`src/rtl/cache_line_mover.sv`:
```
// cache_line_mover: moves one cache line between the data RAM and the memory side (refill or writeback).
// Optional macro CACHE_LINE_MOVER_CRITICAL_FIRST_EN: a refill starts at the requested beat and wraps.
module cache_line_mover #(
  parameter int DATA_WIDTH = 256,
  parameter int BEATS      = 4,
  parameter int LINE_IDX_W = 7,
  localparam int BEAT_W    = $clog2(BEATS),
  localparam int BANK_W    = LINE_IDX_W + BEAT_W
) (
  input  logic                  clk,
  input  logic                  rst,
  input  logic                  req_valid,
  output logic                  req_ready,
  input  logic                  req_wb,
  input  logic [LINE_IDX_W-1:0] req_line,
  input  logic [BEAT_W-1:0]     req_beat,
  input  logic                  mem_rdata_valid,
  output logic                  mem_rdata_ready,
  input  logic [DATA_WIDTH-1:0] mem_rdata,
  output logic                  mem_wdata_valid,
  input  logic                  mem_wdata_ready,
  output logic [DATA_WIDTH-1:0] mem_wdata,
  output logic                  mem_wdata_last,
  output logic                  mc_en,
  output logic                  mc_rw,
  output logic [BANK_W-1:0]     mc_bank_index,
  output logic [DATA_WIDTH-1:0] mc_din,
  input  logic [DATA_WIDTH-1:0] mc_dout,
  output logic                  done
);

  localparam logic [BEAT_W:0] BEATS_N = (BEAT_W+1)'(BEATS);
  localparam logic [BEAT_W:0] LAST_N  = (BEAT_W+1)'(BEATS - 1);

  typedef enum logic [1:0] {IDLE, REFILL, WB, DONE} state_t;
  state_t state, state_nxt;

  logic [LINE_IDX_W-1:0] line_q;
  logic [BEAT_W-1:0]     beat_cnt;
  logic [BEAT_W:0]       num_cnt;
  logic [BEAT_W-1:0]     sent_cnt;
  logic [BEAT_W-1:0]     refill_start;
  logic                  rd_vld_p1;
  logic [DATA_WIDTH-1:0] fifo_mem [2];
  logic                  wr_ptr, rd_ptr;
  logic [1:0]            fifo_cnt;
  logic [2:0]            fifo_resv;
  logic                  accept, rf_beat, rd_issue, wdata_vld, wb_pop;

`ifdef CACHE_LINE_MOVER_CRITICAL_FIRST_EN
  assign refill_start = req_beat;
`else
  assign refill_start = req_beat & '0;
`endif

  assign accept    = req_valid && (state == IDLE);
  assign rf_beat   = (state == REFILL) && mem_rdata_valid;
  assign wdata_vld = (state == WB) && (fifo_cnt != 2'd0);
  assign wb_pop    = wdata_vld && mem_wdata_ready;
  // Slots still claimed after this cycle's pop: entries kept plus the read returning now.
  assign fifo_resv = 3'(fifo_cnt) + 3'(rd_vld_p1) - 3'(wb_pop);
  assign rd_issue  = (state == WB) && (num_cnt < BEATS_N) && (fifo_resv < 3'd2);

  always_ff @(posedge clk or posedge rst) begin
    if (rst) state <= IDLE;
    else     state <= state_nxt;
  end

  always_comb begin
    state_nxt = state;
    unique case (state)
      IDLE:    if (req_valid) state_nxt = req_wb ? WB : REFILL;
      REFILL:  if (rf_beat && (num_cnt == LAST_N)) state_nxt = DONE;
      WB:      if (wb_pop && (sent_cnt == '1)) state_nxt = DONE;
      DONE:    state_nxt = IDLE;
      default: state_nxt = IDLE;
    endcase
  end

  always_comb begin
    req_ready       = 1'b0;
    mem_rdata_ready = 1'b0;
    mc_en           = 1'b0;
    mc_rw           = 1'b0;
    mem_wdata_valid = 1'b0;
    mem_wdata_last  = 1'b0;
    done            = 1'b0;
    unique case (state)
      IDLE:   req_ready = 1'b1;
      REFILL: begin
        mem_rdata_ready = 1'b1;
        mc_rw           = 1'b1;
        mc_en           = mem_rdata_valid;
      end
      WB: begin
        mc_en           = rd_issue;
        mem_wdata_valid = wdata_vld;
        mem_wdata_last  = wdata_vld && (sent_cnt == '1);
      end
      DONE:   done = 1'b1;
      default: ;
    endcase
  end

  assign mc_bank_index = {line_q, beat_cnt};
  assign mc_din        = mem_rdata;
  assign mem_wdata     = fifo_mem[rd_ptr];

  always_ff @(posedge clk or posedge rst) begin
    if (rst) begin
      line_q   <= '0;
      beat_cnt <= '0;
      num_cnt  <= '0;
      sent_cnt <= '0;
    end else if (accept) begin
      line_q   <= req_line;
      beat_cnt <= req_wb ? '0 : refill_start;
      num_cnt  <= '0;
      sent_cnt <= '0;
    end else begin
      if (rf_beat || rd_issue) begin
        beat_cnt <= beat_cnt + 1'b1;
        num_cnt  <= num_cnt + 1'b1;
      end
      if (wb_pop) sent_cnt <= sent_cnt + 1'b1;
    end
  end

  // p1: RAM read data returns one cycle after the read and lands in the FIFO
  always_ff @(posedge clk or posedge rst) begin
    if (rst) begin
      rd_vld_p1 <= 1'b0;
      wr_ptr    <= 1'b0;
      rd_ptr    <= 1'b0;
      fifo_cnt  <= 2'd0;
    end else begin
      rd_vld_p1 <= rd_issue;
      if (rd_vld_p1) wr_ptr <= ~wr_ptr;
      if (wb_pop)    rd_ptr <= ~rd_ptr;
      fifo_cnt <= fifo_cnt + {1'b0, rd_vld_p1} - {1'b0, wb_pop};
    end
  end

  always_ff @(posedge clk) begin
    if (rd_vld_p1) fifo_mem[wr_ptr] <= mc_dout;
  end

endmodule

```
`config.mk`:
```
export PLATFORM = asap7
export DESIGN_NAME = cache_line_mover
export DESIGN_NICKNAME = d
export VERILOG_FILES = /design/src/rtl/cache_line_mover.sv
export SDC_FILE = /design/constraint.sdc
export NUM_CORES = 1
export LEC_CHECK = 0
export ABC_AREA = 1
export BUFFER_PORTS_ARGS = -buffer_cell BUFx2_ASAP7_75t_R
export CAP_MARGIN = 40
export CELL_PAD_IN_SITES_DETAIL_PLACEMENT = 0
export CELL_PAD_IN_SITES_GLOBAL_PLACEMENT = 2
export CORE_MARGIN = 1.2
export CORE_UTILIZATION = 27
export CORNER = WC
export DETAILED_ROUTE_END_ITERATION = 6
export PLACE_DENSITY_LB_ADDON = 0.05
export SLEW_MARGIN = 20
export SYNTH_ARGS = -nofsm -noshare
export SYNTH_HDL_FRONTEND = slang
export SYNTH_SLANG_ARGS = --single-unit
```
`constraint.sdc`:
```
# times in ps, capacitances in fF
create_clock -name clk -period 400 [get_ports clk]
set_clock_uncertainty 20 [all_clocks]
set_input_delay 60 -clock clk [delete_from_list [all_inputs] [get_ports clk]]
set_output_delay 60 -clock clk [all_outputs]
set_load 5 [all_outputs]
```
==> impl_metrics.env, run 1 <==
export IMPL_clkTransAtPathRegs_ps=22
export IMPL_yosysWarningCount=1
export IMPL_wire_per_inst_um=2.484
export IMPL_hpwl_mm=7.482
export IMPL_synth_top_cell_area_share_pct=43.25
export IMPL_grt_start_max_net_pins=38
export IMPL_place_congestion=0.5471
export IMPL_synth_top_flop_cell="DFFHQNx1"
export IMPL_end_kind="output port"
export IMPL_relSlewSlack_pct=48.00
export IMPL_slowest_stage="DFFASRHQNx1"
export IMPL_holdWs_ps=12.98
export IMPL_clock_tree_root_cell="BUFx8"
export IMPL_required_ps=320
export IMPL_drive_gt1_share_pct=40.73
export IMPL_antenna_left=0
export IMPL_maxCapViolCount=0
export IMPL_clockBufferDepth=3
export IMPL_grt_pass1_wl_mm=15.28
export IMPL_ys_types=21
export IMPL_synthesis_area_um2=345.2
export IMPL_crit_fanout=6
export IMPL_slowest_delay_ps=91
export IMPL_grt_ovfl_total=0
export IMPL_synth_area_leaders="DFFHQNx1, AO21x1, NOR2x1"
export IMPL_p_leak_nw=5889
export IMPL_wl_m3_mm=4.743
export IMPL_cts_num_sinks=533
export IMPL_drv_slew=0
export IMPL_drc=0
export IMPL_placed_area_um2=377.8
export IMPL_final_nets=4529
export IMPL_die_y_um=38.16
export IMPL_drtIter0Drc=407
export IMPL_die_area_um2=1456
export IMPL_rsz0062_at_grt="yes"
export IMPL_wl_m4_mm=1.071
export IMPL_start_util_pct=27.35
export IMPL_clock_latency_ps=135
export IMPL_syn_to_final_growth_pct=35.37
export IMPL_setup_tns_ps=-40454
export IMPL_rows=131
export IMPL_dr_pass1_iters=4
export IMPL_core_um2=1263
export IMPL_finalSetupViolCount=583
export IMPL_cts_tree="done"
export IMPL_grt_pass1_vias=27070
export IMPL_violations="setup timing"
export IMPL_port_buffers=540
export IMPL_cts_buffers=36
export IMPL_max_freq_mhz=1794
export IMPL_cts_max_level=2
export IMPL_critPathBufInv=5
export IMPL_num_io_pins=1055
export IMPL_grt_use_total_pct=8.369
export IMPL_drt_m2_wl_mm=4.371
export IMPL_insertedDiodeCount=0
export IMPL_period_share_pct=139.3
export IMPL_hold_viol_final=0
export IMPL_vias=28420
export IMPL_critical_path_top_delay_family="buffers and inverters"
export IMPL_finalCriticalPeriod_ps=557.4
export IMPL_avgSynthCellArea_um2=0.1198
export IMPL_ys_ff_latch=533
export IMPL_path_common_cell="BUFx12f"
export IMPL_finalWorstSetupSlack_ps=-157.4
export IMPL_crit_path_cell_trace="BUFx6f > BUFx10 > BUFx12f > BUFx12f > NOR2x2 > AO21x1 > BUFx3"
export IMPL_crit_path_start_kind="register"
export IMPL_min_path_type="primary input to register"
export IMPL_wl_mm=10.81
export IMPL_status="finished, violations left"
export IMPL_worst_pin_slew_ps=166.4
export IMPL_vdd_drop_max_uv=4361
export IMPL_finalPower_mw=8.387
export IMPL_yosys_area_top_type="DFFHQNx1"
export IMPL_via_per_inst=6.531
export IMPL_design_area_um2=467.4
export IMPL_synthArstFlopShare_pct=3.940
export IMPL_worst_setup_path_type="register to output port"
export IMPL_die_width_um=38.16
export IMPL_synth_cells=2883
export IMPL_seq_area_frac_synth_pct=45.55
export IMPL_powerDensity_nw_per_um2=17950
export IMPL_cp_arrival_ps=477
logic make-up (layout without fill, tap and decap cells):
group           count (synthesis)  count (layout)  share of synthesized area, %
simple gates                  810             810                         20.63
compound gates                791             791                         20.16
buf+inv                       740            1861                         13.26
flops                         533             533                         45.55
xor+xnor                        8               8                        0.3759
other cells                     1              21                       0.01267
synthesized netlist by cell type (2+ instances only):
cell,instances
AND2x2,3
OAI21x1,10
OA21x2,2
DFFASRHQNx1,21
INVx1,280
AND3x1,269
AOI21x1,2
DFFHQNx1,512
NOR2x2,3
NAND2x1,11
XOR2x2,7
NOR2x1,521
BUFx2,459
AO21x1,776
final cells by class:
cell class | instances | area (µm²)
Clock inverter | 5 | 0.3645
Clock buffer | 55 | 13.72
Tap cell | 328 | 9.564
Multi-Input combinational cell | 1609 | 144.4
Timing Repair Buffer | 1520 | 128.7
Tie cell | 21 | 0.9185
Sequential cell | 533 | 157.3
Fill cell | 6408 | 795.1
Inverter | 281 | 12.38
report_power, final:
group	switching [mW]	total [mW]	internal [mW]
clock network	0.455	1.01	0.557
registers	0.334	2.73	2.39
logic	2.51	4.64	2.13
total	3.30	8.39	5.09
timing repair:
action,4_1_cts,5_1_grt
cloned,3,20
hold buffers,705,98
resized for setup,168,221
endpoints found under the setup margin,748,773
hold endpoints to repair,547,134
setup buffers,2,8
pin swaps,1,3
routing by layer:
layer / vias up / track usage, % / part of all wire (%)
M7: - / 0 / 0
M6: 8 / 0.7330 / 0.74
M5: 156 / 2.546 / 5.0
M4: 642 / 3.464 / 9.9
M3: 1477 / 15.75 / 44
M2: 14930 / 18.93 / 40
M1: 11210 / - / -
state kept, by name, indices dropped and copies added, names as in the netlist:
register	count
fifo_mem	512
line_q	7
num_cnt	3
beat_cnt	2
fifo_cnt	2
sent_cnt	2
state	2
rd_ptr	1
rd_vld_p1	1
wr_ptr	1
stage by stage:
| stage | setup slack [ps] | std cells | util [%] |
|---|---|---|---|
| after detailed placement | -34.06 | 3457 | 29.93 |
| after CTS | -175.3 | 4227 | 35.62 |
| after floorplan | -83.31 | 2903 | - |
| final | -157.4 | 4352 | 37.02 |
| after global placement | -31.30 | 3457 | 29.93 |
| after global routing | -185.2 | 4352 | 37.02 |
tightest hold or removal path, delay by kind of cell:
family / cells / cell delay (ps)
and+or+nand+nor: 1 / 23
buffers and inverters: 3 / 78
AOI/OAI and AO/OA: 1 / 26
final timing paths:
path	from	end	slack, ps	depth (start not counted)
worst max-delay path	rd_ptr$_DFFE_PP0P_	mem_wdata[254]	-157	7
worst min-delay path	mc_dout[239]	fifo_mem[0][239]$_DFFE_PP_	13	5
worst max register to register	wr_ptr$_DFFE_PP0P_	fifo_mem[1][250]$_DFFE_PP_	-31	5
worst min register to register	num_cnt[2]$_DFFE_PP0P_	num_cnt[2]$_DFFE_PP0P_	71	1
max in group asynchronous	rst	fifo_cnt[1]$_DFF_PP0_	288	5
min in group asynchronous	rst	line_q[2]$_DFFE_PP0P_	22	5
cells in the final DEF (no fill, tap or decap), types with 3 or more instances in the layout:
cell type	instances
BUFx12f	36
NOR2x1	482
TIEHIx1	21
OAI21x1	10
AO21x1	776
BUFx4f	21
XOR2x2	7
INVx3	5
BUFx5	13
AND3x1	269
BUFx6f	91
NOR2x2	42
DFFHQNx1	512
AND2x2	3
DFFASRHQNx1	21
INVx1	279
NAND2x1	11
BUFx8	5
BUFx16f	34
BUFx3	173
BUFx2	1191
BUFx10	9
Power figures use the tool's default switching activity.
==> run 2: changes to the inputs <==
--- a/config.mk
+++ b/config.mk
@@ -6,14 +6,14 @@
 export NUM_CORES = 1
 export LEC_CHECK = 0
 export ABC_AREA = 1
-export BUFFER_PORTS_ARGS = -buffer_cell BUFx2_ASAP7_75t_R
 export CAP_MARGIN = 40
 export CELL_PAD_IN_SITES_DETAIL_PLACEMENT = 0
 export CELL_PAD_IN_SITES_GLOBAL_PLACEMENT = 2
-export CORE_MARGIN = 1.2
-export CORE_UTILIZATION = 27
+export CORE_AREA = 1.2 1.2 35.2 35.4
 export CORNER = WC
 export DETAILED_ROUTE_END_ITERATION = 6
+export DIE_AREA = 0 0 36.4 36.6
+export DONT_BUFFER_PORTS = 1
 export PLACE_DENSITY_LB_ADDON = 0.05
 export SLEW_MARGIN = 20
 export SYNTH_ARGS = -nofsm -noshare
==> run 2 against run 1 <==
Compared with the run above:
- the run still ends with setup timing unresolved
- critical path depth stayed put
- sequential power hardly changed
- final cell count is 6.7% lower
==> impl_metrics.env, run 2 (same netlist as run 1, synthesis figures left out) <==
export IMPL_status="finished, violations left"
export IMPL_violations="setup timing"
export IMPL_insertedDiodeCount=0
export IMPL_worst_pin_slew_ps=160.2
export IMPL_wl_m4_mm=1.080
export IMPL_layout_common_cells="BUFx2, AO21x1, DFFHQNx1, NOR2x1, INVx1"
export IMPL_hpwl_mm=6.998
export IMPL_syn_to_final_growth_pct=27.94
export IMPL_slowest_delay_ps=100
export IMPL_numPlacedInstances=2919
export IMPL_clkTransAtPathRegs_ps=22
export IMPL_drt_m2_wl_mm=3.869
export IMPL_required_ps=320
export IMPL_clock_tree_root_cell="BUFx8"
export IMPL_path_common_cell="OAI21x1"
export IMPL_end_kind="output port"
export IMPL_worst_setup_path_type="register to output port"
export IMPL_hold_viol_final=0
export IMPL_wire_per_inst_um=2.472
export IMPL_drv_slew=0
export IMPL_final_nets=4250
export IMPL_vias=26830
export IMPL_cts_max_level=2
export IMPL_wl_m3_mm=4.444
export IMPL_die_width_um=36.40
export IMPL_die_area_um2=1332
export IMPL_drtIter0Drc=405
export IMPL_fillCellCount=5797
export IMPL_crit_fanout=3
export IMPL_rows=126
export IMPL_cts_tree="done"
export IMPL_grt_use_total_pct=8.365
export IMPL_min_path_type="primary input to asynchronous set/reset pin"
export IMPL_max_freq_mhz=1869
export IMPL_relSlewSlack_pct=49.94
export IMPL_rsz0062_at_grt="yes"
export IMPL_vdd_drop_max_uv=4457
export IMPL_finalCriticalPeriod_ps=535.2
export IMPL_wl_mm=10.04
export IMPL_p_int_mw=4.612
export IMPL_seqPwrFrac_pct=35.2
export IMPL_grt_pass1_wl_mm=13.89
export IMPL_maxCapViolCount=0
export IMPL_via_per_inst=6.606
export IMPL_grt_start_max_net_pins=44
export IMPL_num_io_pins=1055
export IMPL_die_y_um=36.60
export IMPL_finalSetupViolCount=320
export IMPL_clockBufferDepth=3
export IMPL_cp_arrival_ps=455
export IMPL_regMostFlops="fifo_mem"
export IMPL_finalWorstSetupSlack_ps=-135.2
export IMPL_switching_power_mw=3.116
export IMPL_dr_pass1_iters=4
export IMPL_final_core_util_pct=38.29
export IMPL_slowest_stage="DFFASRHQNx1"
export IMPL_crit_path_start_kind="register"
export IMPL_combPwrFrac_pct=52.2
export IMPL_cts_buffers=35
export IMPL_antenna_left=0
export IMPL_period_share_pct=133.8
export IMPL_grt_ovfl_total=0
export IMPL_top_regs="fifo_mem x512, line_q x7, num_cnt x3"
export IMPL_powerDensity_nw_per_um2=17510
export IMPL_drc=0
export IMPL_crit_path_cell_trace="NAND2x1 > NAND3x2 > BUFx6f > OAI21x1 > OAI21x1 > OAI21x1 > BUFx3"
export IMPL_final_cells=4062
export IMPL_p_leak_nw=5426
export IMPL_largest_register_ff_count=512
export IMPL_cts_num_sinks=533
export IMPL_start_util_pct=29.92
export IMPL_grt_pass1_vias=23230
export IMPL_core_um2=1154
export IMPL_layout_commonest_cell="BUFx2"
export IMPL_clock_latency_ps=133
export IMPL_drive_gt1_share_pct=41.91
export IMPL_place_congestion=0.5619
export IMPL_port_buffers=0
export IMPL_clock_power_share_pct=12.6
export IMPL_netSwitchingFraction_pct=40.29
[run 2: cell count changes in the layout (fill, tap and decap cells not counted), moves of 24 or more]
| cell | delta |
|---|---|
| AO21x1 | -233 |
| AO21x2 | +233 |
| BUFx2 | -68 |
| BUFx3 | -153 |
| BUFx6f | -27 |
| NOR2x1 | +24 |
| NOR2x2 | -24 |
[run 2: critical path, delay by kind of cell, from the launching register on]
family	cells	cell delay, ps
compound gates	3	76
simple gates	2	73
flops	1	100
buf+inv	2	71
[run 2: final timing paths]
kind / startpoint / to / slack [ps] / cells after the start
setup / recovery: fifo_cnt[0]$_DFF_PP0_ / mc_en / -135 / 7
setup reg to reg: fifo_cnt[0]$_DFF_PP0_ / beat_cnt[1]$_DFFE_PP0P_ / -60 / 11
min in group clk: mc_dout[218] / fifo_mem[1][218]$_DFFE_PP_ / 17 / 5
max in group asynchronous: rst / beat_cnt[0]$_DFFE_PP0P_ / 294 / 5
hold reg to reg: beat_cnt[1]$_DFFE_PP0P_ / beat_cnt[1]$_DFFE_PP0P_ / 72 / 1
hold / removal: rst / line_q[2]$_DFFE_PP0P_ / 14 / 5
[run 2: final cells by class]
type                       instances  area, µm²  area share [%]
clock buffer                      55      13.06           2.958
clock inverter                     5     0.4082         0.09242
inverter                         281      12.38           2.802
multi-input combinational       1609      146.4           33.15
sequential                       533      157.3           35.60
tap                              316      9.215           2.086
tie                               21     0.9185          0.2080
timing repair buffer            1242      102.0           23.10
[run 2: power by group through the flow]
stage | clock network, mW | logic (mW) | registers (mW)
CTS | 1.00 | 3.88 | 2.72
floorplan | 0 | 3.14 | 2.73
global route | 1.04 | 4.25 | 2.75
global placement | 0 | 3.64 | 2.75
detailed placement | 0 | 3.65 | 2.76
finish | 0.976 | 4.04 | 2.72
[run 2: stage by stage]
stage          hold slack, ps  setup slack (ps)  power (mW)  area [µm²]  setup TNS (ps)
2_1_floorplan           52.73            -83.31       5.870       346.1          -446.2
3_3_place_gp            52.85            -26.81       6.390       340.2          -309.7
4_1_cts                -88.76            -160.0       7.598       401.2          -35409
6_report                13.93            -135.2       7.733       441.7          -29635
5_1_grt                 2.672            -166.5       8.040       441.7          -40486
3_5_place_dp            53.17            -27.56       6.409       340.2          -696.0
[run 2: routing by layer]
layer / share of wire (%) / global-route usage (%)
M4: 11 / 4.479
M6: 1.4 / 1.126
M7: 0 / 0
M2: 39 / 17.88
M5: 5.1 / 2.723
M3: 44 / 15.51
[run 2: what timing repair did]
action | in CTS | in global routing
hold endpoints to repair | 553 | 430
cloned | 0 | 7
pin swaps | 5 | 11
gates resized for setup | 168 | 151
setup buffers | 4 | 4
setup endpoints to repair | 417 | 620
hold buffers | 597 | 471
==> run 3: changes to the inputs <==
--- a/config.mk
+++ b/config.mk
@@ -5,14 +5,14 @@
 export SDC_FILE = /design/constraint.sdc
 export NUM_CORES = 1
 export LEC_CHECK = 0
-export ABC_AREA = 1
+export ABC_AREA = 0
 export CAP_MARGIN = 40
 export CELL_PAD_IN_SITES_DETAIL_PLACEMENT = 0
 export CELL_PAD_IN_SITES_GLOBAL_PLACEMENT = 2
-export CORE_AREA = 1.2 1.2 35.2 35.4
+export CORE_AREA = 1.2 1.2 35.3 35.5
 export CORNER = WC
 export DETAILED_ROUTE_END_ITERATION = 6
-export DIE_AREA = 0 0 36.4 36.6
+export DIE_AREA = 0 0 36.5 36.7
 export DONT_BUFFER_PORTS = 1
 export PLACE_DENSITY_LB_ADDON = 0.05
 export SLEW_MARGIN = 20
==> run 3 against run 2 <==
Compared with the run above:
- the flow still finishes with violations (setup timing)
- fmax grew 1.1%
- clock power grew 5%
- sequential share of layout area grew 0.17 points
- hold slack better by 3.4 ps
- area after synthesis is 1.1% higher
- core utilization down 0.30 points
- design area decreased by 0.48%
- sequential power down 8.8%
- largest power group unchanged
==> impl_metrics.env, run 3 <==
export IMPL_status="finished, violations left"
export IMPL_violations="setup timing"
export IMPL_core_um2=1157
export IMPL_end_kind="output port"
export IMPL_layout_commonest_cell="BUFx2"
export IMPL_start_util_pct=30.15
export IMPL_place_congestion=0.5707
export IMPL_cp_arrival_ps=449
export IMPL_grt_pass1_wl_mm=12.86
export IMPL_worst_setup_path_type="register to output port"
export IMPL_synth_cells=2846
export IMPL_finalPower_mw=6.915
export IMPL_die_y_um=36.70
export IMPL_cts_buffers=36
export IMPL_design_area_um2=439.6
export IMPL_worst_pin_slew_ps=160.1
export IMPL_grt_use_total_pct=7.637
export IMPL_drc=0
export IMPL_hold_viol_final=0
export IMPL_synthesis_area_um2=348.9
export IMPL_grt_ovfl_total=0
export IMPL_crit_path_start_kind="register"
export IMPL_path_common_cell="BUFx6f"
export IMPL_num_io_pins=1055
export IMPL_vias=25450
export IMPL_crit_fanout=9
export IMPL_slowest_stage="DFFASRHQNx1"
export IMPL_slowest_delay_ps=92
export IMPL_period_share_pct=132.4
export IMPL_clkTransAtPathRegs_ps=21
export IMPL_cts_tree="done"
export IMPL_largest_register_ff_count=512
export IMPL_finalCriticalPeriod_ps=529.5
export IMPL_reg2reg_from="rd_vld_p1$_DFF_PP0_"
export IMPL_required_ps=320
export IMPL_drtIter0Drc=376
export IMPL_relSlewSlack_pct=49.95
export IMPL_hpwl_mm=6.556
export IMPL_crit_path_cell_trace="BUFx6f > BUFx12f > BUFx6f > NAND2x1 > OA21x2"
export IMPL_synth_top_flop_cell="DFFHQNx1"
export IMPL_powerDensity_nw_per_um2=15730
export IMPL_maxCapViolCount=0
export IMPL_drt_m2_wl_mm=3.730
export IMPL_clock_tree_root_cell="BUFx8"
export IMPL_netlist_top_cells_count="AO21x1, NOR2x1, DFFHQNx1"
export IMPL_wl_m4_um=979
export IMPL_top_regs="fifo_mem x512, line_q x7, num_cnt x3"
export IMPL_synth_top_cell_area_share_pct=42.79
export IMPL_clock_latency_ps=133
export IMPL_seq_area_frac_synth_pct=45.07
export IMPL_avgSynthCellArea_um2=0.1226
export IMPL_hp_start="mc_dout[144]"
export IMPL_port_buffers=0
export IMPL_holdWs_ps=17.36
export IMPL_wl_mm=9.553
export IMPL_cts_num_sinks=533
export IMPL_die_area_um2=1340
export IMPL_p_leak_nw=5854
export IMPL_dr_pass1_iters=4
export IMPL_vdd_drop_max_uv=4079
export IMPL_grt_start_max_net_pins=55
export IMPL_finalSetupViolCount=760
export IMPL_layout_common_cells="BUFx2, AO21x1, NOR2x1, DFFHQNx1, INVx1"
export IMPL_via_per_inst=6.312
export IMPL_yosysWarningCount=1
export IMPL_clockBufferDepth=3
export IMPL_worstSetupStartpoint="rd_ptr$_DFFE_PP0P_"
export IMPL_die_width_um=36.50
export IMPL_rows=126
export IMPL_antenna_left=0
export IMPL_syn_to_final_growth_pct=25.99
export IMPL_max_freq_mhz=1889
export IMPL_yosysMostFrequentCell="AO21x1"
export IMPL_ys_ff_latch=533
export IMPL_final_nets=4219
export IMPL_placed_area_um2=336.8
export IMPL_drv_slew=0
export IMPL_ys_types=31
export IMPL_insertedDiodeCount=0
export IMPL_grt_pass1_vias=22230
export IMPL_yosys_area_top_type="DFFHQNx1"
export IMPL_wl_m3_mm=4.235
export IMPL_synth_area_leaders="DFFHQNx1, AO21x1, NOR2x1"
export IMPL_drive_gt1_share_pct=42.98
export IMPL_regMostFlops="fifo_mem"
export IMPL_rsz0062_at_grt="yes"
export IMPL_finalWorstSetupSlack_ps=-129.5
export IMPL_cts_max_level=2
export IMPL_synthArstFlopShare_pct=3.940
export IMPL_wire_per_inst_um=2.369
export IMPL_min_path_type="primary input to register"
run 3: cell count changes in the layout (fill, tap and decap cells not counted), sizes merged, moves of 7 or more:
cell / before / now
BUF: 1297 / 1284
AND3: 269 / 7
OAI21: 10 / 1
NAND2: 11 / 260
INV: 286 / 278
NOR2: 524 / 517
AO21: 776 / 523
OA21: 2 / 267
run 3: final timing paths:
kind                       slack (ps)  cells past startpoint                          to
max reg2reg                       -39                      7  fifo_mem[1][139]$_DFFE_PP_
min                                17                      5  fifo_mem[0][144]$_DFFE_PP_
max                              -129                      5               mem_wdata[49]
min reg2reg                        79                      1      num_cnt[2]$_DFFE_PP0P_
max in group asynchronous         296                      5     beat_cnt[0]$_DFFE_PP0P_
min in group asynchronous          22                      5        state[0]$_DFFE_PP0P_
run 3: routing by layer:
metal	share of wire (%)	track usage [%]
M4	10	4.560
M7	0	0
M2	39	15.60
M3	44	13.79
M6	0.76	0.7050
M5	5.6	3.460
run 3: power by group:
part	internal, mW	total, mW	switching [mW]
combinational	1.47	3.42	1.94
clock	0.567	1.02	0.454
sequential	2.13	2.48	0.346
total	4.17	6.91	2.74
run 3: final cells by class:
cell class | instances | area, µm²
Sequential cell | 533 | 157.3
Tie cell | 21 | 0.9185
Clock inverter | 3 | 0.2187
Timing Repair Buffer | 1225 | 99.45
Inverter | 275 | 12.04
Tap cell | 316 | 9.215
Fill cell | 5591 | 717.8
Clock buffer | 59 | 14.11
Multi-Input combinational cell | 1600 | 146.4
run 3: critical path, delay by kind of cell, from the launching register on:
| kind | cells | cell delay [ps] |
|---|---|---|
| DFF | 1 | 92 |
| and+or+nand+nor | 1 | 21 |
| buffers and inverters | 3 | 130 |
| AOI/OAI and AO/OA | 1 | 54 |
run 3: repair_timing:
action / CTS / global route
hold endpoints to repair: 550 / 523
resized for setup: 35 / 99
cloned: 0 / 25
hold buffers: 587 / 485
endpoints found under the setup margin: 576 / 749
setup buffers: 1 / 11
pin swaps: 0 / 16
run 3: through the flow:
step	TNS [ps]	setup slack, ps	instances	utilization [%]
after floorplan	0	1.467	2866	-
after global placement	-659.6	-11.40	2861	29.10
after detailed placement	-844.2	-10.92	2861	29.10
after CTS	-37464	-146.7	3511	34.17
after global routing	-58086	-155.7	4032	37.98
final	-40728	-129.5	4032	37.98
run 3: logic make-up (layout without fill, tap and decap cells):
family | Yosys count | count (layout) | synth area share [%]
AOI/OAI and AO/OA | 798 | 798 | 21.24
xor gates and xnor gates | 7 | 7 | 0.3301
and+or+nand+nor | 795 | 795 | 19.98
DFF | 533 | 533 | 45.07
other | 1 | 21 | 0.01254
buffers and inverters | 712 | 1562 | 13.37
